This design was run with modified .lib files in place of the original ASAP7 PDK's. Gate delays, capacitances and power were changed (see the excerpt below), so these are not the results of the original ASAP7. The PDK's .lef, .gds and wire RC files are unchanged.

==> config.mk <==
export PLATFORM = asap7
export DESIGN_NAME = seq_alu
export DESIGN_NICKNAME = d
export VERILOG_FILES = /design/src/rtl/seq_alu.sv
export SDC_FILE = /design/constraint.sdc
export NUM_CORES = 1
export LEC_CHECK = 0
export BUFFER_PORTS_ARGS = -buffer_cell BUFx2_ASAP7_75t_R
export CORE_ASPECT_RATIO = 1.5
export CORE_MARGIN = 1
export CORE_UTILIZATION = 50
export CORNER = TC
export DETAILED_ROUTE_END_ITERATION = 16
export GPL_ROUTABILITY_DRIVEN = 0
export PLACE_DENSITY = 0.7
export SLEW_MARGIN = 20
export SYNTH_ARGS = -nofsm -noshare
export SYNTH_HDL_FRONTEND = slang
export SYNTH_SLANG_ARGS = --single-unit
export TC_NLDM_LIB_FILES = /design/modified/asap7sc7p5t_AO_RVT_TT_nldm_211120.lib /design/modified/asap7sc7p5t_INVBUF_RVT_TT_nldm_220122.lib /design/modified/asap7sc7p5t_OA_RVT_TT_nldm_211120.lib /design/modified/asap7sc7p5t_SIMPLE_RVT_TT_nldm_211120.lib /design/modified/asap7sc7p5t_SEQ_RVT_TT_nldm_220123.lib
==> constraint.sdc <==
# times in ps, capacitances in fF
create_clock -name clock -period 830 [get_ports clock]
set_clock_uncertainty 5 [all_clocks]
set_input_delay 41.5 -clock clock [delete_from_list [all_inputs] [get_ports clock]]
set_output_delay 41.5 -clock clock [all_outputs]
set_load 2 [all_outputs]
==> src/rtl/seq_alu.sv <==
// Multi-cycle signed ALU: add, subtract, Booth radix-2 multiply (one step per
// clock) and restoring divide (one quotient bit per clock) with a start/busy/done
// handshake. DIV_MODE selects truncating (0) or non-negative-remainder (1) division.
module seq_alu #(
    parameter int unsigned W        = 11,
    parameter int unsigned DIV_MODE = 1
) (
    input  logic           clock,
    input  logic           reset_n,
    input  logic           start,
    input  logic [1:0]     opcode,
    input  logic [W-1:0]   reg_a,
    input  logic [W-1:0]   reg_b,
    output logic           busy,
    output logic           done,
    output logic [2*W-1:0] result,
    output logic           remain,
    output logic [W-1:0]   remainder,
    output logic           div_zero
);

    typedef enum logic [2:0] {StIdle, StMul, StDiv, StFix, StDone} state_e;

    localparam int unsigned CW      = $clog2(W);
    localparam logic [CW-1:0] LastCnt = CW'(W - 1);
    localparam logic [CW-1:0] CntOne  = CW'(1);
    localparam logic [W-1:0]  One     = W'(1);

    state_e state_q, state_d;

    logic [CW-1:0]  cnt_q, cnt_d;
    logic [W-1:0]   a_q, a_d;
    logic [W-1:0]   b_q, b_d;
    logic [2*W+1:0] prod_q, prod_d;   // {upper W+1, multiplier W, booth bit}
    logic [W-1:0]   n_q, n_d;         // numerator magnitude, shifted out MSB first
    logic [W-1:0]   q_q, q_d;
    logic [W-1:0]   r_q, r_d;
    logic [2*W-1:0] result_q, result_d;
    logic           remain_q, remain_d;
    logic [W-1:0]   remainder_q, remainder_d;
    logic           div_zero_q, div_zero_d;

    // Shared datapath terms
    logic [W-1:0]          mag_a_in, mag_b;
    logic [W:0]            a_ext, upper_n;
    logic signed [2*W+1:0] prod_cat, prod_step;
    logic [W:0]            r_sh;
    logic [W-1:0]          r_fix, q_fix;
    logic [2*W-1:0]        q_ext, q_signed;
    logic [2*W-1:0]        sext_a, sext_b;

    // State register
    always_ff @(posedge clock or negedge reset_n) begin
        if (!reset_n) begin
            state_q <= StIdle;
        end else begin
            state_q <= state_d;
        end
    end

    // Next-state logic
    always_comb begin
        state_d = state_q;
        unique case (state_q)
            StIdle: begin
                if (start) begin
                    if (opcode == 2'b10) begin
                        state_d = StMul;
                    end else if (opcode == 2'b11 && reg_b != '0) begin
                        state_d = StDiv;
                    end else begin
                        state_d = StDone;
                    end
                end
            end
            StMul:   if (cnt_q == LastCnt) state_d = StDone;
            StDiv:   if (cnt_q == LastCnt) state_d = StFix;
            StFix:   state_d = StFix == state_q ? StDone : StIdle;
            StDone:  state_d = StIdle;
            default: state_d = StIdle;
        endcase
    end

    // Handshake outputs decoded from the state
    always_comb begin
        busy = (state_q == StMul) || (state_q == StDiv) || (state_q == StFix);
        done = (state_q == StDone);
    end

    // Arithmetic terms for one Booth step, one divide step and the divide fix-up
    always_comb begin
        sext_a   = {{W{reg_a[W-1]}}, reg_a};
        sext_b   = {{W{reg_b[W-1]}}, reg_b};
        mag_a_in = reg_a[W-1] ? ('0 - reg_a) : reg_a;
        mag_b    = b_q[W-1] ? ('0 - b_q) : b_q;

        a_ext   = {a_q[W-1], a_q};
        upper_n = prod_q[2*W+1:W+1];
        if (prod_q[1:0] == 2'b01) begin
            upper_n = upper_n + a_ext;
        end else if (prod_q[1:0] == 2'b10) begin
            upper_n = upper_n - a_ext;
        end
        prod_cat  = {upper_n, prod_q[W:0]};
        prod_step = prod_cat >>> 1;

        // Partial remainder stays below |B| <= 2^(W-1), so the shifted value fits W+1 bits
        r_sh = {r_q, n_q[W-1]};

        r_fix = r_q;
        q_fix = q_q;
        if (DIV_MODE == 1 && a_q[W-1] && r_q != '0) begin
            r_fix = mag_b - r_q;
            q_fix = q_q + One;
        end
        q_ext    = {{W{1'b0}}, q_fix};
        q_signed = (a_q[W-1] ^ b_q[W-1]) ? ('0 - q_ext) : q_ext;
    end

    // Datapath and result next-state
    always_comb begin
        cnt_d       = cnt_q;
        a_d         = a_q;
        b_d         = b_q;
        prod_d      = prod_q;
        n_d         = n_q;
        q_d         = q_q;
        r_d         = r_q;
        result_d    = result_q;
        remain_d    = remain_q;
        remainder_d = remainder_q;
        div_zero_d  = div_zero_q;
        unique case (state_q)
            StIdle: begin
                if (start) begin
                    a_d    = reg_a;
                    b_d    = reg_b;
                    cnt_d  = '0;
                    prod_d = {{(W+1){1'b0}}, reg_b, 1'b0};
                    n_d    = mag_a_in;
                    q_d    = '0;
                    r_d    = '0;
                    if (opcode == 2'b00 || opcode == 2'b01) begin
                        result_d    = (opcode == 2'b00) ? (sext_a + sext_b) : (sext_a - sext_b);
                        remain_d    = 1'b0;
                        remainder_d = '0;
                        div_zero_d  = 1'b0;
                    end else if (opcode == 2'b11 && reg_b == '0) begin
                        result_d    = '0;
                        remain_d    = 1'b0;
                        remainder_d = '0;
                        div_zero_d  = 1'b1;
                    end
                end
            end
            StMul: begin
                prod_d = prod_step;
                cnt_d  = cnt_q + CntOne;
                if (cnt_q == LastCnt) begin
                    result_d    = prod_step[2*W:1];
                    remain_d    = 1'b0;
                    remainder_d = '0;
                    div_zero_d  = 1'b0;
                end
            end
            StDiv: begin
                cnt_d = cnt_q + CntOne;
                n_d   = {n_q[W-2:0], 1'b0};
                if (r_sh >= {1'b0, mag_b}) begin
                    r_d = r_sh[W-1:0] - mag_b;
                    q_d = {q_q[W-2:0], 1'b1};
                end else begin
                    r_d = r_sh[W-1:0];
                    q_d = {q_q[W-2:0], 1'b0};
                end
            end
            StFix: begin
                result_d    = q_signed;
                remainder_d = r_fix;
                remain_d    = 1'b1;
                div_zero_d  = 1'b0;
            end
            default: ;
        endcase
    end

    // Datapath and result registers
    always_ff @(posedge clock or negedge reset_n) begin
        if (!reset_n) begin
            cnt_q       <= '0;
            a_q         <= '0;
            b_q         <= '0;
            prod_q      <= '0;
            n_q         <= '0;
            q_q         <= '0;
            r_q         <= '0;
            result_q    <= '0;
            remain_q    <= 1'b0;
            remainder_q <= '0;
            div_zero_q  <= 1'b0;
        end else begin
            cnt_q       <= cnt_d;
            a_q         <= a_d;
            b_q         <= b_d;
            prod_q      <= prod_d;
            n_q         <= n_d;
            q_q         <= q_d;
            r_q         <= r_d;
            result_q    <= result_d;
            remain_q    <= remain_d;
            remainder_q <= remainder_d;
            div_zero_q  <= div_zero_d;
        end
    end

    assign result    = result_q;
    assign remain    = remain_q;
    assign remainder = remainder_q;
    assign div_zero  = div_zero_q;

endmodule

==> asap7_excerpts/config.mk <==
# Excerpt of asap7/config.mk
# The design's config.mk overrides what is set with ?=.
export DONT_USE_CELLS          = *x1p*_ASAP7* *xp*_ASAP7*
export DONT_USE_CELLS          += SDF* ICG*
export IO_PLACER_H             ?= M4
export IO_PLACER_V             ?= M5
export MIN_ROUTING_LAYER       ?= M2
export MIN_CLK_ROUTING_LAYER   ?= M4
export MAX_ROUTING_LAYER       ?= M7
==> asap7_excerpts/tech.lef <==
# Excerpt of asap7/lef/asap7_tech_1x_201209.lef
LAYER M1
  TYPE ROUTING ;
  DIRECTION VERTICAL ;
  PITCH 0.036 ;
  WIDTH 0.018 ;
END M1
LAYER M2
  TYPE ROUTING ;
  DIRECTION HORIZONTAL ;
  WIDTH 0.018 ;
  PITCH 0.045 0.036 ;
END M2
LAYER M3
  TYPE ROUTING ;
  DIRECTION VERTICAL ;
  PITCH 0.036 ;
  WIDTH 0.018 ;
END M3
LAYER M4
  TYPE ROUTING ;
  DIRECTION HORIZONTAL ;
  PITCH 0.048 ;
  WIDTH 0.024 ;
END M4
LAYER M5
  TYPE ROUTING ;
  DIRECTION VERTICAL ;
  PITCH 0.048 ;
  WIDTH 0.024 ;
END M5
LAYER M6
  TYPE ROUTING ;
  DIRECTION HORIZONTAL ;
  PITCH 0.064 ;
  WIDTH 0.032 ;
END M6
LAYER M7
  TYPE ROUTING ;
  DIRECTION VERTICAL ;
  PITCH 0.064 ;
  WIDTH 0.032 ;
  TYPE ROUTING ;
  DIRECTION VERTICAL ;
END M7
# Excerpt of asap7/lef/asap7sc7p5t_28_R_1x_220121a.lef
SITE asap7sc7p5t
  CLASS CORE ;
  SIZE 0.054 BY 0.270 ;
END asap7sc7p5t
==> asap7_excerpts/setRC.tcl <==
# Excerpt of asap7/setRC.tcl
# kohm/um and fF/um, for estimates until the routed wires are extracted.
set_layer_rc -layer M2 -resistance 4.62311E-02 -capacitance 1.84542E-01
set_layer_rc -layer M3 -resistance 3.63251E-02 -capacitance 1.53955E-01
set_layer_rc -layer M4 -resistance 2.03083E-02 -capacitance 1.89434E-01
set_layer_rc -layer M5 -resistance 1.93005E-02 -capacitance 1.71593E-01
set_layer_rc -layer M6 -resistance 1.18619E-02 -capacitance 1.76146E-01
set_layer_rc -layer M7 -resistance 1.25311E-02 -capacitance 1.47030E-01
set_wire_rc -signal -resistance 3.23151E-02 -capacitance 1.73323E-01
set_wire_rc -clock -resistance 5.13971E-02 -capacitance 1.44549E-01
==> asap7_excerpts/modified/cells.lib <==
/* modified .lib: these are not the original PDK's values */
/* An excerpt, not the whole library; the values are the modified ones that the flow read. Cells:
   for some kinds of gate, the type with the most instances after synthesis (run 1). Some cells of
   the worst setup path after layout (run 1) are included. Some of that path's arcs have their delay
   table, with only the index points near the path's slews and loads. Of an arc's conditions, only
   those that set its delay on the path are kept. The other tables are samples, cut to their first
   index points. All files have the units and conditions of the first. Other cells, attributes and
   tables are omitted. */
/* /design/modified/asap7sc7p5t_AO_RVT_TT_nldm_211120.lib (modified) */
library (asap7sc7p5t_AO_RVT_TT_nldm_211120) {
  delay_model : table_lookup;
  capacitive_load_unit (1,ff);
  leakage_power_unit : "1pW";
  time_unit : "1ps";
  voltage_unit : "1V";
  nom_voltage : 0.7;
  lu_table_template (delay_template_7x7_x1) {
    variable_1 : input_net_transition;
    variable_2 : total_output_net_capacitance;
  }
  cell (AO21x1_ASAP7_75t_R) {
    area : 0.08748;
    leakage_power () {
      value : 155.306;
    }
    pin (Y) {
      direction : output;
      function : "(A1 * A2) + (B)";
    }
    pin (A1) {
      direction : input;
      capacitance : 0.539344;
    }
    pin (A2) {
      direction : input;
      capacitance : 0.552919;
    }
    pin (B) {
      direction : input;
      capacitance : 0.553615;
    }
  }
  cell (AOI22x1_ASAP7_75t_R) {
    area : 0.1458;
    pin (Y) {
      direction : output;
      function : "(!A1 * !B1) + (!A1 * !B2) + (!A2 * !B1) + (!A2 * !B2)";
      timing () {
        related_pin : "B2";
        timing_sense : negative_unate;
        timing_type : combinational;
        when : "(!A1 * A2 * B1)";
        cell_rise (delay_template_7x7_x1) {
          index_1 ("10, 20, 40");
          index_2 ("0.72, 1.44");
          values ( \
            "17.0143, 20.7273", \
            "20.1638, 23.9754", \
            "24.8188, 29.3312" \
          );
        }
      }
    }
    pin (A1) {
      direction : input;
      capacitance : 1.03911;
    }
    pin (A2) {
      direction : input;
      capacitance : 1.16931;
    }
    pin (B1) {
      direction : input;
      capacitance : 0.948131;
    }
    pin (B2) {
      direction : input;
      capacitance : 1.08771;
    }
  }
}
/* /design/modified/asap7sc7p5t_INVBUF_RVT_TT_nldm_220122.lib (modified) */
library (asap7sc7p5t_INVBUF_RVT_TT_nldm_211120) {
  lu_table_template (delay_template_7x7_x1) {
    variable_1 : input_net_transition;
    variable_2 : total_output_net_capacitance;
  }
  power_lut_template (power_template_7x7_x1) {
    variable_1 : input_transition_time;
    variable_2 : total_output_net_capacitance;
  }
  cell (BUFx2_ASAP7_75t_R) {
    area : 0.0729;
    leakage_power () {
      value : 231.924;
    }
    pin (Y) {
      direction : output;
      function : "A";
      timing () {
        related_pin : "A";
        timing_sense : positive_unate;
        timing_type : combinational;
        cell_rise (delay_template_7x7_x1) {
          index_1 ("5, 10");
          index_2 ("1.44, 2.88");
          values ( \
            "21.5953, 25.8233", \
            "23.8621, 28.0014" \
          );
        }
      }
      internal_power () {
        related_pin : "A";
        rise_power (power_template_7x7_x1) {
          index_1 ("5, 10");
          index_2 ("1.44, 2.88, 5.76");
          values ( \
            "0.196386, 0.205778, 0.214258", \
            "0.192267, 0.200879, 0.210483" \
          );
        }
      }
    }
    pin (A) {
      direction : input;
      capacitance : 0.368653;
    }
  }
  cell (INVx1_ASAP7_75t_R) {
    area : 0.04374;
    leakage_power () {
      value : 96.6901;
    }
    pin (Y) {
      direction : output;
      function : "!A";
      timing () {
        related_pin : "A";
        timing_sense : negative_unate;
        timing_type : combinational;
        cell_fall (delay_template_7x7_x1) {
          index_1 ("40, 80");
          index_2 ("0.72, 1.44");
          values ( \
            "15.2593, 20.496", \
            "19.9611, 27.2756" \
          );
        }
      }
    }
    pin (A) {
      direction : input;
      capacitance : 0.576533;
    }
  }
}
/* /design/modified/asap7sc7p5t_OA_RVT_TT_nldm_211120.lib (modified) */
library (asap7sc7p5t_OA_RVT_TT_nldm_211120) {
  lu_table_template (delay_template_7x7_x1) {
    variable_1 : input_net_transition;
    variable_2 : total_output_net_capacitance;
  }
  cell (OA211x2_ASAP7_75t_R) {
    area : 0.11664;
    pin (Y) {
      direction : output;
      function : "(A1 * B * C) + (A2 * B * C)";
      timing () {
        related_pin : "A2";
        timing_sense : positive_unate;
        timing_type : combinational;
        cell_fall (delay_template_7x7_x1) {
          index_1 ("10, 20");
          index_2 ("1.44, 2.88");
          values ( \
            "43.4108, 48.6362", \
            "47.2474, 52.467" \
          );
        }
      }
      timing () {
        related_pin : "B";
        timing_sense : positive_unate;
        timing_type : combinational;
        when : "(A1 * A2 * C)";
        cell_fall (delay_template_7x7_x1) {
          index_1 ("10, 20");
          index_2 ("1.44, 2.88");
          values ( \
            "48.6227, 53.9591", \
            "52.9793, 58.2899" \
          );
        }
      }
    }
    pin (A1) {
      direction : input;
      capacitance : 0.47833;
    }
    pin (A2) {
      direction : input;
      capacitance : 0.50657;
    }
    pin (B) {
      direction : input;
      capacitance : 0.385936;
    }
    pin (C) {
      direction : input;
      capacitance : 0.396365;
    }
  }
  cell (OAI21x1_ASAP7_75t_R) {
    area : 0.11664;
    leakage_power () {
      value : 282.972;
    }
    pin (Y) {
      direction : output;
      function : "(!A1 * !A2) + (!B)";
    }
    pin (A1) {
      direction : input;
      capacitance : 1.09015;
    }
    pin (A2) {
      direction : input;
      capacitance : 0.933447;
    }
    pin (B) {
      direction : input;
      capacitance : 1.22568;
    }
  }
}
/* /design/modified/asap7sc7p5t_SIMPLE_RVT_TT_nldm_211120.lib (modified) */
library (asap7sc7p5t_SIMPLE_RVT_TT_nldm_211120) {
  lu_table_template (delay_template_7x7_x1) {
    variable_1 : input_net_transition;
    variable_2 : total_output_net_capacitance;
  }
  power_lut_template (power_template_7x7_x1) {
    variable_1 : input_transition_time;
    variable_2 : total_output_net_capacitance;
  }
  cell (AND3x1_ASAP7_75t_R) {
    area : 0.08748;
    leakage_power () {
      value : 168.269;
    }
    pin (Y) {
      direction : output;
      function : "(A * B * C)";
      timing () {
        related_pin : "A";
        timing_sense : positive_unate;
        timing_type : combinational;
        cell_rise (delay_template_7x7_x1) {
          index_1 ("5, 10, 20");
          index_2 ("0.72, 1.44");
          values ( \
            "24.3126, 28.511", \
            "25.7509, 30.0019", \
            "28.9323, 33.061" \
          );
        }
      }
    }
    pin (A) {
      direction : input;
      capacitance : 0.501292;
    }
    pin (B) {
      direction : input;
      capacitance : 0.470063;
    }
    pin (C) {
      direction : input;
      capacitance : 0.469446;
    }
  }
  cell (FAx1_ASAP7_75t_R) {
    area : 0.20412;
    pin (CON) {
      direction : output;
      function : "(!A * !B) + (!A * !CI) + (!B * !CI)";
      timing () {
        related_pin : "A";
        timing_sense : negative_unate;
        timing_type : combinational;
        when : "(!B * CI)";
        cell_fall (delay_template_7x7_x1) {
          index_1 ("40, 80");
          index_2 ("0.72, 1.44, 2.88, 5.76");
          values ( \
            "33.7418, 40.6997, 53.5727, 78.1974", \
            "42.5934, 51.0009, 65.8708, 92.3689" \
          );
        }
      }
    }
    pin (SN) {
      direction : output;
      function : "(A * B * !CI) + (A * !B * CI) + (!A * B * CI) + (!A * !B * !CI)";
    }
    pin (A) {
      direction : input;
      capacitance : 1.88177;
    }
    pin (B) {
      direction : input;
      capacitance : 2.05661;
    }
    pin (CI) {
      direction : input;
      capacitance : 1.53929;
    }
  }
  cell (MAJx2_ASAP7_75t_R) {
    area : 0.13122;
    leakage_power () {
      value : 318.558;
    }
    pin (Y) {
      direction : output;
      function : "(A * B) + (A * C) + (B * C)";
    }
    pin (A) {
      direction : input;
      capacitance : 0.615547;
    }
    pin (B) {
      direction : input;
      capacitance : 1.16154;
    }
    pin (C) {
      direction : input;
      capacitance : 0.98778;
    }
  }
  cell (NAND2x1_ASAP7_75t_R) {
    area : 0.08748;
    leakage_power () {
      value : 216.228;
    }
    pin (Y) {
      direction : output;
      function : "(!A) + (!B)";
      timing () {
        related_pin : "A";
        timing_sense : negative_unate;
        timing_type : combinational;
        cell_rise (delay_template_7x7_x1) {
          index_1 ("5, 10, 20");
          index_2 ("0.72, 1.44, 2.88");
          values ( \
            "11.4148, 14.6754, 21.0351", \
            "13.3018, 16.6694, 23.0078", \
            "17.3258, 20.63, 27.0469" \
          );
        }
      }
    }
    pin (A) {
      direction : input;
      capacitance : 0.752539;
    }
    pin (B) {
      direction : input;
      capacitance : 0.752652;
    }
  }
  cell (NOR2x1_ASAP7_75t_R) {
    area : 0.08748;
    leakage_power () {
      value : 112.426;
    }
    pin (Y) {
      direction : output;
      function : "(!A * !B)";
      timing () {
        related_pin : "A";
        timing_sense : negative_unate;
        timing_type : combinational;
        cell_rise (delay_template_7x7_x1) {
          index_1 ("5, 10");
          index_2 ("0.72, 1.44");
          values ( \
            "15.5735, 20.2814", \
            "18.0966, 22.8416" \
          );
        }
      }
    }
    pin (A) {
      direction : input;
      capacitance : 0.931265;
    }
    pin (B) {
      direction : input;
      capacitance : 0.945977;
    }
  }
  cell (OR3x1_ASAP7_75t_R) {
    area : 0.08748;
    leakage_power () {
      value : 124.471;
    }
    pin (Y) {
      direction : output;
      function : "(A) + (B) + (C)";
      timing () {
        related_pin : "C";
        timing_sense : positive_unate;
        timing_type : combinational;
        cell_fall (delay_template_7x7_x1) {
          index_1 ("10, 20");
          index_2 ("1.44, 2.88");
          values ( \
            "37.2447, 44.0279", \
            "39.6199, 46.3751" \
          );
        }
      }
    }
    pin (A) {
      direction : input;
      capacitance : 0.514613;
    }
    pin (B) {
      direction : input;
      capacitance : 0.481164;
    }
    pin (C) {
      direction : input;
      capacitance : 0.481413;
    }
  }
  cell (TIEHIx1_ASAP7_75t_R) {
    area : 0.04374;
    leakage_power () {
      value : 1.83258;
    }
    pin (H) {
      direction : output;
      function : "1";
    }
  }
  cell (XNOR2x2_ASAP7_75t_R) {
    area : 0.16038;
    leakage_power () {
      value : 458.882;
    }
    pin (Y) {
      direction : output;
      function : "(A * B) + (!A * !B)";
      timing () {
        related_pin : "A";
        timing_sense : positive_unate;
        timing_type : combinational;
        when : "B";
        cell_rise (delay_template_7x7_x1) {
          index_1 ("5, 10");
          index_2 ("1.44, 2.88");
          values ( \
            "29.9411, 34.9941", \
            "31.5197, 36.5721" \
          );
        }
      }
      internal_power () {
        related_pin : "B";
        when : "!A";
        rise_power (power_template_7x7_x1) {
          index_1 ("5, 10");
          index_2 ("1.44, 2.88, 5.76");
          values ( \
            "0.597423, 0.606985, 0.616382", \
            "0.592593, 0.601759, 0.610811" \
          );
        }
      }
    }
    pin (A) {
      direction : input;
      capacitance : 0.680859;
    }
    pin (B) {
      direction : input;
      capacitance : 0.658244;
    }
  }
}
/* /design/modified/asap7sc7p5t_SEQ_RVT_TT_nldm_220123.lib (modified) */
library (asap7sc7p5t_SEQ_RVT_TT_nldm_220123) {
  lu_table_template (delay_template_7x7) {
    variable_1 : input_net_transition;
    variable_2 : total_output_net_capacitance;
  }
  power_lut_template (passive_power_template_7x1) {
    variable_1 : input_transition_time;
  }
  cell (DFFASRHQNx1_ASAP7_75t_R) {
    area : 0.37908;
    leakage_power () {
      value : 680.99;
    }
    pin (QN) {
      direction : output;
      function : "IQN";
      timing () {
        related_pin : "CLK";
        timing_sense : non_unate;
        timing_type : rising_edge;
        cell_fall (delay_template_7x7) {
          index_1 ("10, 20, 40");
          index_2 ("2.88, 5.76");
          values ( \
            "119.276, 142.508", \
            "125.09, 148.326", \
            "134.895, 158.138" \
          );
        }
      }
    }
    pin (CLK) {
      direction : input;
      capacitance : 0.351803;
      internal_power () {
        when : "(!D * !RESETN * !SETN * !QN)";
        rise_power (passive_power_template_7x1) {
          index_1 ("5, 10");
          values ( \
            "0.355129, 0.351264" \
          );
        }
      }
    }
    pin (D) {
      direction : input;
      capacitance : 0.426876;
    }
    pin (RESETN) {
      direction : input;
      capacitance : 0.56224;
    }
    pin (SETN) {
      direction : input;
      capacitance : 0.820382;
    }
    ff (IQN,IQNN) {
      clear : "!SETN";
      clocked_on : "CLK";
      next_state : "!D";
      preset : "!RESETN";
    }
  }
}
Results with the modified .lib:
Use of the excerpt's cells after synthesis (run 1)
instances and area
  cell              number  area (um^2)
  DFFASRHQNx1       120     45.490
  INVx1             104     4.549
  BUFx2             98      7.144
  XNOR2x2           79      12.670
  AO21x1            63      5.511
  NAND2x1           59      5.161
  OR3x1             55      4.811
  OAI21x1           47      5.482
  AND3x1            41      3.587
  MAJx2             37      4.855
  OA211x2           27      3.149
  NOR2x1            20      1.750
  AOI22x1           13      1.895
  FAx1              8       1.633
  TIEHIx1           1       0.044
  other types (28)  301     37.500
  total             1073    145.231

Slew, load and delay along the final worst setup path (run 1)
Loads are pin plus wire capacitance. Wire resistance can move a delay away from a plain table lookup.

start of the path
  path kind = register to register
  launch clock arrival = 97.4 ps

arcs
  cell         timing arc  edges         wire delay to the input (ps)  input slew (ps)  load (fF)  cell delay (ps)  arrival at the output (ps)
  DFFASRHQNx1  CLK -> QN   rise -> fall  0.0                           16.9             3.45       127.8            225.2
  INVx1        A -> Y      fall -> rise  0.2                           73.6             3.29       44.9             270.3
  FAx1         A -> CON    rise -> fall  0.3                           53.9             1.84       48.0             318.6
  MAJx2        C -> Y      fall -> fall  0.2                           63.3             1.65       62.0             380.7
  AO221x1      B2 -> Y     fall -> fall  0.1                           23.2             0.43       39.5             420.3
  OA211x2      B -> Y      fall -> fall  0.0                           14.9             1.75       51.9             472.2
  MAJx2        C -> Y      fall -> fall  0.1                           22.9             1.18       46.9             519.2
  MAJx2        C -> Y      fall -> fall  0.2                           21.3             1.73       48.3             567.7
  MAJx2        C -> Y      fall -> fall  0.1                           23.8             1.48       48.3             616.1
  MAJx2        C -> Y      fall -> fall  0.2                           22.3             1.59       48.2             664.5
  FAx1         CI -> SN    fall -> rise  0.1                           22.3             0.63       55.7             720.2
  INVx1        A -> Y      rise -> fall  0.0                           60.5             0.61       16.7             736.9
  OA211x2      A2 -> Y     fall -> fall  0.0                           18.8             0.58       43.7             780.6
  OR3x1        C -> Y      fall -> fall  0.1                           17.3             2.59       44.3             825.0
  AOI22x1      B2 -> Y     fall -> rise  0.2                           29.1             0.59       21.6             846.7

end of the path
  data arrival time = 846.7 ps
  data required time = 883.5 ps
  setup slack = 36.8 ps

Results with the modified .lib:
==> results of run 1 <==
-- worst min path at each step --
stage,to,cells after the start
6_report,b_q[6],4
3_3_place_gp,r_q[6],2
5_1_grt,b_q[10],4
2_1_floorplan,a_q[0],0
4_1_cts,remainder[2],5
3_5_place_dp,r_q[8],2
-- sequential cells by signal (all words and copies together) (netlist names) --
register,cells
cnt_q,4
div_zero,1
q_q,11
n_q,11
remainder,11
b_q,11
prod_q,23
result,22
a_q,11
remain,1
state_q,3
r_q,11
-- cell families after synthesis --
group	Yosys count	synth area share (%)
other	1	0.0301
xor gates and xnor gates	116	12.9
adders and majority gates	45	4.47
AOI/OAI and AO/OA	296	24.5
and+or+nand+nor	281	17.7
buffers and inverters	214	9.06
DFF	120	31.3
-- final cells by class --
class / instances / area share (%)
Multi-Input combinational cell: 738 / 53.4
Sequential cell: 120 / 28.1
Timing Repair Buffer: 125 / 6.35
Tap cell: 154 / 2.77
Clock buffer: 25 / 3.10
Tie cell: 120 / 3.24
Clock inverter: 7 / 0.315
Inverter: 104 / 2.81
-- placed cells by master, fill, tap and decap left out, types with 5 or more instances in the layout --
cell / n
BUFx2: 110
NAND2x1: 59
BUFx10: 16
AO22x1: 16
AO221x1: 17
OR4x1: 12
OAI21x1: 47
TIEHIx1: 120
AO21x1: 63
NOR2x1: 20
OR2x2: 31
OA21x2: 39
MAJx2: 37
INVx1: 104
FAx1: 8
OA211x2: 27
XOR2x2: 26
XNOR2x2: 79
OA222x2: 14
AOI22x1: 13
AND4x1: 11
XNOR2x1: 10
AOI21x1: 18
AND3x1: 41
AND5x1: 7
OR3x1: 55
DFFASRHQNx1: 120
OAI22x1: 13
AND2x2: 35
BUFx6f: 16
AO32x1: 14
INVx3: 5
-- stage by stage --
| stage | instances | worst slack [ps] | hold WS, ps | instance area, sq um |
|---|---|---|---|---|
| floorplan | 1192 | 61.0 | -0.112 | 150 |
| detailed placement | 1315 | 50.9 | 62.9 | 153 |
| finish | 1393 | 36.8 | 7.52 | 162 |
| CTS | 1392 | 37.4 | 4.24 | 162 |
| global route | 1393 | 16.1 | 2.81 | 162 |
| global placement | 1315 | 54.0 | 63.5 | 153 |
-- power by group through the flow --
| stage | logic (W) | clock network [W] | registers (W) |
|---|---|---|---|
| 2_1_floorplan | 0.000764 | 0 | 0.000357 |
| 3_3_place_gp | 0.000805 | 0 | 0.000390 |
| 5_1_grt | 0.000853 | 0.000213 | 0.000391 |
| 6_report | 0.000819 | 0.000205 | 0.000386 |
| 4_1_cts | 0.000817 | 0.000207 | 0.000386 |
| 3_5_place_dp | 0.000811 | 0 | 0.000391 |
-- tightest hold or removal path: stages --
cell     delay [ps]
BUFx2            18
BUFx2            32
NAND2x1          29
OAI21x1          15
-- metal layers --
metal  track usage, %  vias to the layer above
M6                  0                        0
M1                  -                     3874
M3               23.1                      539
M7                  0                        -
M2               22.6                     5953
M5               2.48                        0
M4               2.06                       51
-- repair_timing --
action,4_1_cts,5_1_grt
setup buffers,0,0
hold buffers,45,1
hold endpoints to repair,148,3
resized for setup,0,0
==> out/qor.log, run 1 <==
[cells_and_area] core occupancy in the finished layout 56.2%
[timing] unrepaired setup endpoints after global routing no
[timing] total of endpoints with negative setup slack in the final report 0
[logic_synthesis] cell area after technology mapping 145 sq um
[logic_synthesis] part of the Yosys area used for sequential elements 31.3%
[floorplan] site row count 77
[timing] shortest period the worst path allows 793 ps
[critical_path] data arrival time of the worst path 847 ps
[routing] top routing layer in use M5
[power] portion of total power attributed to combinational logic 58.1%
[logic_synthesis] leading cell types by total area after synthesis DFFASRHQNx1, XNOR2x2, BUFx2, AO21x1, OAI21x1
[timing] number of pins exceeding their max-slew limit in the final report 0
[cells_and_area] sequential cell area 45.5 sq um
[critical_path] depth of the worst register-to-register path 14
[clocking] cts bufs inserted 17
[cells_and_area] combined area of the multi-input logic cells 86.5 sq um
[floorplan] Floorplan Core Area 289 sq um
[run] Max-cap violations 0
[power] Psw 0.000504 W
[placed_design] placed wire-length estimate after detailed placement 2.25 mm
[power] maximum vdd ir drop 2.44 mV
[routing] via count 10,400
[floorplan] effective utilization at floorplan 50.3%
[critical_path] last element of the critical path result[20]
[logic_synthesis] most used flip-flop cell after synthesis DFFASRHQNx1
[cells_and_area] layout cell share with drive strength beyond 1 37.0%
[critical_path] worst reg2reg path endpoint result[20]
[logic_synthesis] number of storage elements in the synthesis netlist 120
[logic_synthesis] Yosys top cell area share 31.3%
[clocking] maximum number of buffers from clock root to sink 2
[power] Pint 0.000906 W
[timing] Final Hold Violating Endpoints 0
[critical_path] setup slack, reg-to-reg 37 ps
[timing] final-layout setup total negative slack 0 ps
[power] standby leakage power 222 nW
[min_path] startpoint of the most critical hold path reg_b[6]
[placed_design] port buffer count 63
[cells_and_area] Area Overhead vs Synth 11.7%
[logic_synthesis] total of warnings raised by yosys 1
[routing] post-detailed-route DRC marker count 0
[critical_path] WP buf/inv 2
[logic_synthesis] post-synthesis instance total 1,073
[timing] share of the cycle needed by the critical path after routing 95.6%
[clocking] clock net sink count 120
[cells_and_area] total of fill cells in the finished design 1,604
[clocking] clock-pin slew on the worst setup and hold paths 17 ps
[critical_path] Startpoint Class flop
[logic_synthesis] count of different cell masters after synthesis 43
[timing] fmax 1.26 GHz
[floorplan] Die ar. 364 sq um
[logic_synthesis] most frequent cell after synthesis DFFASRHQNx1
[status] status completed
[critical_path] Max stage delay cell, worst path DFFASRHQNx1
[grt] total track usage 10.4%
[logic_synthesis] cell taking the most area after synthesis DFFASRHQNx1
[cells_and_area] layout net count 1,261
[critical_path] CP endpoint kind flop
[critical_path] startpoint of the most critical register-to-register path a_q[1]
[routing] final wirelength 3.06 mm
[routing] number of DRC markers in iteration 0 296
[grt] wire length of the first global-routing pass 4.82 mm
[critical_path] Data required, critical path 884 ps
[power] PwrDens 8700 nW/um^2
[critical_path] logic depth of the worst path, buffers included 14
[routing] M4 routed WL 221 um
[critical_path] ordered cell list for the critical path INVx1 > FAx1 > MAJx2 > AO221x1 > OA211x2 > MAJx2 > MAJx2 > MAJx2 > MAJx2 > FAx1 > INVx1 > OA211x2 > OR3x1 > AOI22x1
[routing] number of iterations in the first detailed-routing pass 5
[clocking] H-tree depth 4
[power] relative contribution of the clock network to total power 14.5%
[logic_synthesis] mean instance size in the synthesized netlist 0.135 sq um
[clocking] worst-skew pair later-pin latency 101 ps
[critical_path] Worst path top cell family by delay adder cells
[min_path] worst min path class input port to flop
[grt] global route overflow 0
[power] switching fraction of total power 35.8%
[clocking] TritonCTS clock tree done
[critical_path] longest individual stage delay on the worst path 128 ps
[grt] vias in the first global route 9,340
[clocking] Root Buffer BUFx4
[routing] WL M2 1.08 mm
[routing] post-route ant nets 0
[critical_path] highest fanout seen on the critical path 3
[power] Pwr Total 0.00141 W
[critical_path] worst setup path startpoint a_q[1]
[routing] DR WL/cell 2.20 um
[timing] Worst Tran Pin Value 243 ps
[logic_synthesis] top post-synthesis cells by count DFFASRHQNx1, INVx1, BUFx2
[cells_and_area] antenna cells 0
[floorplan] die span in x 15.9 um
[floorplan] number of ports placed on the die boundary 64
[routing] DR WL M3 1.70 mm
[logic_synthesis] Async SR Flop Fraction 100%
[timing] Slew Limit Headroom 24.0%
[critical_path] most used cell along the critical path MAJx2
[power] Flop pwr share 27.4%
[critical_path] type of the worst setup path flop to flop
[routing] number of vias per cell 7.48
[grt] maximum number of pins on one net before global-route repair 90
[floorplan] height of the chip 22.9 um
(Power assumes the default switching activity.)
==> run 2: changes to the inputs <==
--- a/config.mk
+++ b/config.mk
@@ -6,13 +6,15 @@
 export NUM_CORES = 1
 export LEC_CHECK = 0
 export BUFFER_PORTS_ARGS = -buffer_cell BUFx2_ASAP7_75t_R
+export CELL_PAD_IN_SITES_DETAIL_PLACEMENT = 1
+export CELL_PAD_IN_SITES_GLOBAL_PLACEMENT = 1
 export CORE_ASPECT_RATIO = 1.5
 export CORE_MARGIN = 1
 export CORE_UTILIZATION = 50
 export CORNER = TC
 export DETAILED_ROUTE_END_ITERATION = 16
 export GPL_ROUTABILITY_DRIVEN = 0
-export PLACE_DENSITY = 0.7
+export PLACE_DENSITY_LB_ADDON = 0.1
 export SLEW_MARGIN = 20
 export SYNTH_ARGS = -nofsm -noshare
 export SYNTH_HDL_FRONTEND = slang
Results with the modified .lib:
==> run 2 against run 1 <==
Critical path depth unchanged. Die area unchanged. Sequential cell count did not move. Clock power fell by 2%. Routed wire length up 14%. Combinational power grew 2%. Non-clock buffer count down 4. Largest cell class unchanged. Global-route usage is 1.4 points higher.
==> out/qor.log, run 2 (synthesis results as in run 1) <==
[min_path] worst hold path endpoint b_q[1]
[floorplan] height of the chip 22.9 um
[clocking] maximum number of buffers from clock root to sink 2
[routing] M4 routed WL 250 um
[critical_path] type of the worst setup path flop to flop
[timing] fmax 1.25 GHz
[floorplan] effective utilization at floorplan 50.3%
[cells_and_area] layout cell share with drive strength beyond 1 36.8%
[placed_design] port buffer count 63
[routing] DR WL/cell 2.51 um
[power] Flop pwr share 27.2%
[cells_and_area] register with the most flip-flops prod_q
[critical_path] CP endpoint kind flop
[min_path] worst min path class input port to flop
[power] portion of total power attributed to combinational logic 58.8%
[power] PwrDens 8780 nW/um^2
[routing] number of vias per cell 7.68
[cells_and_area] Area Overhead vs Synth 11.5%
[timing] Worst Tran Pin Value 230 ps
[power] maximum vdd ir drop 2.49 mV
[clocking] clock-pin slew on the worst setup and hold paths 17 ps
[timing] Slew Limit Headroom 28.2%
[routing] post-route ant nets 0
[cells_and_area] layout net count 1,257
[clocking] cts bufs inserted 17
[critical_path] worst reg2reg path endpoint result[20]
[routing] number of iterations in the first detailed-routing pass 4
[floorplan] number of ports placed on the die boundary 64
[clocking] TritonCTS clock tree done
[floorplan] die span in x 15.9 um
[routing] final wirelength 3.49 mm
[grt] maximum number of pins on one net before global-route repair 88
[critical_path] setup slack, reg-to-reg 32 ps
[routing] number of DRC markers in iteration 0 265
[critical_path] depth of the worst register-to-register path 14
[critical_path] data arrival time of the worst path 850 ps
[clocking] worst-skew pair later-pin latency 100 ps
[clocking] clock net sink count 120
[grt] vias in the first global route 9,751
[cells_and_area] total of fill cells in the finished design 2,043
[cells_and_area] post-route cell area 162 sq um
[power] standby leakage power 221 nW
[floorplan] site row count 77
[cells_and_area] most frequent cells in the layout DFFASRHQNx1, TIEHIx1, BUFx2
[min_path] count of cells along the worst hold path 4
[routing] DR WL M3 2.02 mm
[power] relative contribution of the clock network to total power 14.1%
[timing] final-layout setup total negative slack 0 ps
[timing] total of endpoints with negative setup slack in the final report 0
[timing] Final Hold Violating Endpoints 0
[routing] post-detailed-route DRC marker count 0
[timing] share of the cycle needed by the critical path after routing 96.1%
[timing] number of pins exceeding their max-slew limit in the final report 0
[placed_design] instance area at placement 153 sq um
[critical_path] startpoint of the most critical register-to-register path a_q[1]
[min_path] startpoint of the most critical hold path reg_b[1]
[floorplan] Floorplan Core Area 289 sq um
[run] Max-cap violations 0
[power] Pwr Total 0.00142 W
[power] Pint 0.000906 W
[power] Psw 0.000516 W
[grt] wire length of the first global-routing pass 5.35 mm
[clocking] Root Buffer BUFx4
[critical_path] Data required, critical path 882 ps
[placed_design] placed wire-length estimate after detailed placement 2.61 mm
[critical_path] Startpoint Class flop
[status] status completed
[power] switching fraction of total power 36.3%
[cells_and_area] antenna cells 0
[cells_and_area] Largest register FFs 23
[routing] WL M2 1.16 mm
[timing] unrepaired setup endpoints after global routing no
[timing] shortest period the worst path allows 798 ps
[timing] worst hold slack 8.14 ps
[floorplan] Die ar. 364 sq um
[grt] total track usage 11.8%
[grt] global route overflow 0
[routing] via count 10,700
[critical_path] highest fanout seen on the critical path 3
[clocking] H-tree depth 4
## run 2: cell count changes in the layout (fill, tap and decap cells not counted)
cell	previous run	this run
BUFx16f	4	3
BUFx2	110	105
BUFx4f	2	3
BUFx6f	16	18
INVx2	1	0
INVx3	5	3
INVx5	0	2
## run 2: worst max path at each step
stage	end	slack, ps	start
6_report	result[20]	32	a_q[1]
5_1_grt	result[20]	9	a_q[1]
4_1_cts	result[20]	32	a_q[1]
3_5_place_dp	result[20]	48	a_q[1]
3_3_place_gp	result[20]	55	a_q[1]
2_1_floorplan	result[20]	61	prod_q[13]
## run 2: final cells by class
| cell class | instances | area (sq um) | share of cell area [%] |
|---|---|---|---|
| multi-input cells | 738 | 86.5 | 53.5 |
| flip-flops and latches | 120 | 45.5 | 28.1 |
| repair buffers | 121 | 10.1 | 6.27 |
| tie cells | 120 | 5.25 | 3.24 |
| clock buffers | 26 | 4.90 | 3.03 |
| inverters | 104 | 4.55 | 2.81 |
| well taps | 154 | 4.49 | 2.77 |
| clock inverters | 6 | 0.510 | 0.315 |
## run 2: power groups by stage
| stage | clock network (W) | registers (W) | logic, W |
|---|---|---|---|
| final | 0.000200 | 0.000386 | 0.000835 |
| after global routing | 0.000208 | 0.000392 | 0.000871 |
| after CTS | 0.000202 | 0.000386 | 0.000833 |
| after detailed placement | 0 | 0.000392 | 0.000827 |
| after global placement | 0 | 0.000391 | 0.000817 |
| after floorplan | 0 | 0.000357 | 0.000764 |
## run 2: stage by stage
stage	setup slack (ps)	utilization, %	cells
3_3_place_gp	54.9	53.0	1313
2_1_floorplan	61.0	-	1192
6_report	32.1	56.1	1389
4_1_cts	32.4	55.9	1384
5_1_grt	8.66	56.1	1389
3_5_place_dp	48.4	53.1	1315
## run 2: critical path: stages (launching register included)
cell and delay (ps):
DFFASRHQNx1 128, INVx1 44, FAx1 48, MAJx2 62
AO221x1 39, OA211x2 52, MAJx2 47, MAJx2 49
MAJx2 47, MAJx2 48, FAx1 60, INVx1 17
OA211x2 44, OR3x1 44, AOI22x1 21
## run 2: timing repair
action,CTS,global route
hold buffers,37,3
resized for setup,0,0
hold endpoints to repair,147,4
setup buffers,0,0
## run 2: routing by layer
layer  global-route usage, %  up-vias  share of wire [%]
M1                         -     3859                  -
M3                      27.8      541                 58
M5                      2.26        0                1.6
M7                         0        -                  0
M2                      24.1     6216                 33
M6                         0        0                  0
M4                      2.39       57                7.2
==> run 3: changes to the inputs <==
--- a/config.mk
+++ b/config.mk
@@ -5,13 +5,15 @@
 export SDC_FILE = /design/constraint.sdc
 export NUM_CORES = 1
 export LEC_CHECK = 0
-export BUFFER_PORTS_ARGS = -buffer_cell BUFx2_ASAP7_75t_R
+export ABC_AREA = 1
+export BUFFER_PORTS_ARGS = -buffer_cell BUFx4_ASAP7_75t_R
 export CELL_PAD_IN_SITES_DETAIL_PLACEMENT = 1
 export CELL_PAD_IN_SITES_GLOBAL_PLACEMENT = 1
 export CORE_ASPECT_RATIO = 1.5
 export CORE_MARGIN = 1
 export CORE_UTILIZATION = 50
 export CORNER = TC
+export CTS_CLUSTER_DIAMETER = 50
 export DETAILED_ROUTE_END_ITERATION = 16
 export GPL_ROUTABILITY_DRIVEN = 0
 export PLACE_DENSITY_LB_ADDON = 0.1
Results with the modified .lib:
==> run 3 against run 2 <==
Routed wire length rose by 20%. Core utilization rose by 0.55 points. Non-clock buffer count fell by 19. Cell count rose by 29%. Clock power rose by 30%. Area after synthesis rose by 19%. Register-to-register slack improved by 110 ps. First-iteration DRC count fell by 23%. Largest power group unchanged. Via count rose by 15%.
==> out/qor.log, run 3 <==
[timing] share of the cycle needed by the critical path after routing 83.5%
[timing] final-layout setup total negative slack 0 ps
[cells_and_area] most common cell after layout, fill and taps aside NAND2x1
[timing] fmax 1.44 GHz
[floorplan] number of ports placed on the die boundary 64
[floorplan] site row count 83
[timing] number of pins exceeding their max-slew limit in the final report 0
[logic_synthesis] leading cell types by total area after synthesis DFFASRHQNx1, NAND2x1, NAND3x1, INVx1, AO21x1
[clocking] cts repair resizes 0
[grt] total track usage 12.1%
[grt] GR Layer Usage M3 30.0%
[cells_and_area] antenna cells 0
[critical_path] type of the worst setup path flop to flop
[cells_and_area] most frequent cells in the layout NAND2x1, INVx1, DFFASRHQNx1, TIEHIx1, AO21x1
[logic_synthesis] mean instance size in the synthesized netlist 0.119 sq um
[logic_synthesis] top post-synthesis cells by count NAND2x1, INVx1, DFFASRHQNx1
[grt] M4 GRT Util 1.90%
[floorplan] height of the chip 24.7 um
[grt] global route overflow 0
[routing] post-route ant nets 0
[logic_synthesis] part of the Yosys area used for sequential elements 26.4%
[status] status completed
[placed_design] placed insts 1,731
[cells_and_area] layout net count 1,645
[power] PwrDens 10,300 nW/um^2
[clocking] cts bufs inserted 17
[floorplan] die span in x 17.2 um
[grt] maximum number of pins on one net before global-route repair 81
[logic_synthesis] Yosys top cell area share 26.4%
[critical_path] data arrival time of the worst path 735 ps
[logic_synthesis] number of storage elements in the synthesis netlist 120
[timing] Final Hold Violating Endpoints 0
[cells_and_area] register with the most flip-flops prod_q
[logic_synthesis] cell area after technology mapping 172 sq um
[clocking] H-tree depth 4
[critical_path] Data required, critical path 872 ps
[floorplan] Floorplan Core Area 339 sq um
[min_path] worst min path class input port to flop
[logic_synthesis] most used flip-flop cell after synthesis DFFASRHQNx1
[timing] Worst Tran Pin Value 231 ps
[run] Max-cap violations 0
[cells_and_area] Area Overhead vs Synth 11.5%
[logic_synthesis] most frequent cell after synthesis NAND2x1
[floorplan] effective utilization at floorplan 50.8%
[clocking] TritonCTS clock tree done
[logic_synthesis] Async SR Flop Fraction 100%
[clocking] clock net sink count 120
[routing] number of vias per cell 6.88
[cells_and_area] final cell count without fillers 1,789
[critical_path] CP endpoint kind flop
[critical_path] highest fanout seen on the critical path 6
[timing] Slew Limit Headroom 27.7%
[placed_design] port buffer count 63
[power] standby leakage power 272 nW
[timing] shortest period the worst path allows 693 ps
[cells_and_area] layout cell share with drive strength beyond 1 21.4%
[grt] GR Util M2 23.3%
[routing] DR WL/cell 2.34 um
[cells_and_area] Largest register FFs 23
[grt] vias in the first global route 12,000
[floorplan] Die ar. 424 sq um
[clocking] worst-skew pair later-pin latency 90 ps
[timing] unrepaired setup endpoints after global routing no
[critical_path] Startpoint Class flop
[routing] final wirelength 4.19 mm
[grt] wire length of the first global-routing pass 6.44 mm
[clocking] clock-pin slew on the worst setup and hold paths 15 ps
[logic_synthesis] post-synthesis instance total 1,448
[logic_synthesis] total of warnings raised by yosys 1
[logic_synthesis] cell taking the most area after synthesis DFFASRHQNx1
[clocking] maximum number of buffers from clock root to sink 2
[routing] number of DRC markers in iteration 0 203
[grt] most utilized layer in the global route result M3
[cells_and_area] core occupancy in the finished layout 56.7%
[logic_synthesis] count of different cell masters after synthesis 42
[clocking] Root Buffer BUFx8
[routing] post-detailed-route DRC marker count 0
[clocking] post-CTS setup buffer count 0
[power] maximum vdd ir drop 4.06 mV
[routing] via count 12,300
[timing] total of endpoints with negative setup slack in the final report 0
[routing] number of iterations in the first detailed-routing pass 4
[placed_design] placed wire-length estimate after detailed placement 3.33 mm
## run 3: changes by cell type after synthesis, moves of 36 or more
cell     before  now
BUFx2        98   49
MAJx2        37    1
NAND3x1       3   79
AO21x1       63  105
AOI21x1      18   57
NOR2x1       20   73
XNOR2x2      79    9
OR3x1        55   12
NAND2x1      59  317
INVx1       104  248
## run 3: power by group
group	switching, W	internal [W]
combinational	0.000768	0.000573
clock	0.0000762	0.000182
sequential	0.0000557	0.000330
## run 3: kinds of logic after synthesis
family,synth area share (%)
and+or+nand+nor,37.8
xor gates and xnor gates,4.28
buffers and inverters,11.6
DFF,26.4
adders and majority gates,1.02
other,0.0254
AOI/OAI and AO/OA,18.8
## run 3: cell type report
class                      count  area, sq um
tap                          166         4.84
tie                          120         5.25
fill                        2612          147
clock buffer                  21         6.18
sequential                   120         45.5
clock inverter                11        0.904
multi-input combinational    975          107
timing repair buffer         102         10.2
inverter                     274         12.4
## run 3: what timing repair did
item	4_1_cts	5_1_grt
hold buffers	26	0
hold endpoints to repair	69	0
setup endpoints to repair	0	0
## run 3: metal layers
| metal | vias up | wire length [um] |
|---|---|---|
| M7 | - | 0 |
| M6 | 0 | 0 |
| M5 | 0 | 86 |
| M4 | 68 | 208 |
| M3 | 422 | 2480 |
| M2 | 7113 | 1420 |
| M1 | 4701 | - |
## run 3: stage by stage
stage                     hold WS (ps)  total power [W]  setup WS, ps  cell area (sq um)
final                             4.53          0.00198           137                192
after CTS                         1.75          0.00199           139                192
after floorplan                 -0.112          0.00156           194                177
after detailed placement          47.3          0.00172           147                183
after global routing              3.10          0.00206           108                192
after global placement            47.3          0.00171           156                183
## run 3: path summary, 6_finish.rpt
| path | start | endpoint | slack (ps) | cells after the start |
|---|---|---|---|---|
| max in group asynchronous | reset_n | r_q[8] | 730 | 4 |
| worst min register to register | prod_q[13] | prod_q[13] | 92 | 1 |
| min in group asynchronous | reset_n | a_q[8] | 8 | 4 |
| worst max register to register | prod_q[16] | result[20] | 137 | 19 |
| worst min-delay path | opcode[1] | div_zero | 5 | 4 |
| worst max-delay path | prod_q[16] | result[20] | 137 | 19 |
## run 3: worst max-delay path, cell delays in order (launching register included)
cell and delay (ps):
DFFASRHQNx1 132, INVx1 27, NAND2x1 23, NAND2x1 44, INVx2 26, AND2x2 30, NAND3x1 18, NAND2x1 18
NAND2x1 21, NAND2x1 17, NAND2x1 14, AO21x1 26, OA21x2 32, FAx1 68, AO221x1 56, AND2x2 25
INVx1 18, NAND3x2 21, INVx2 14, AOI21x1 14
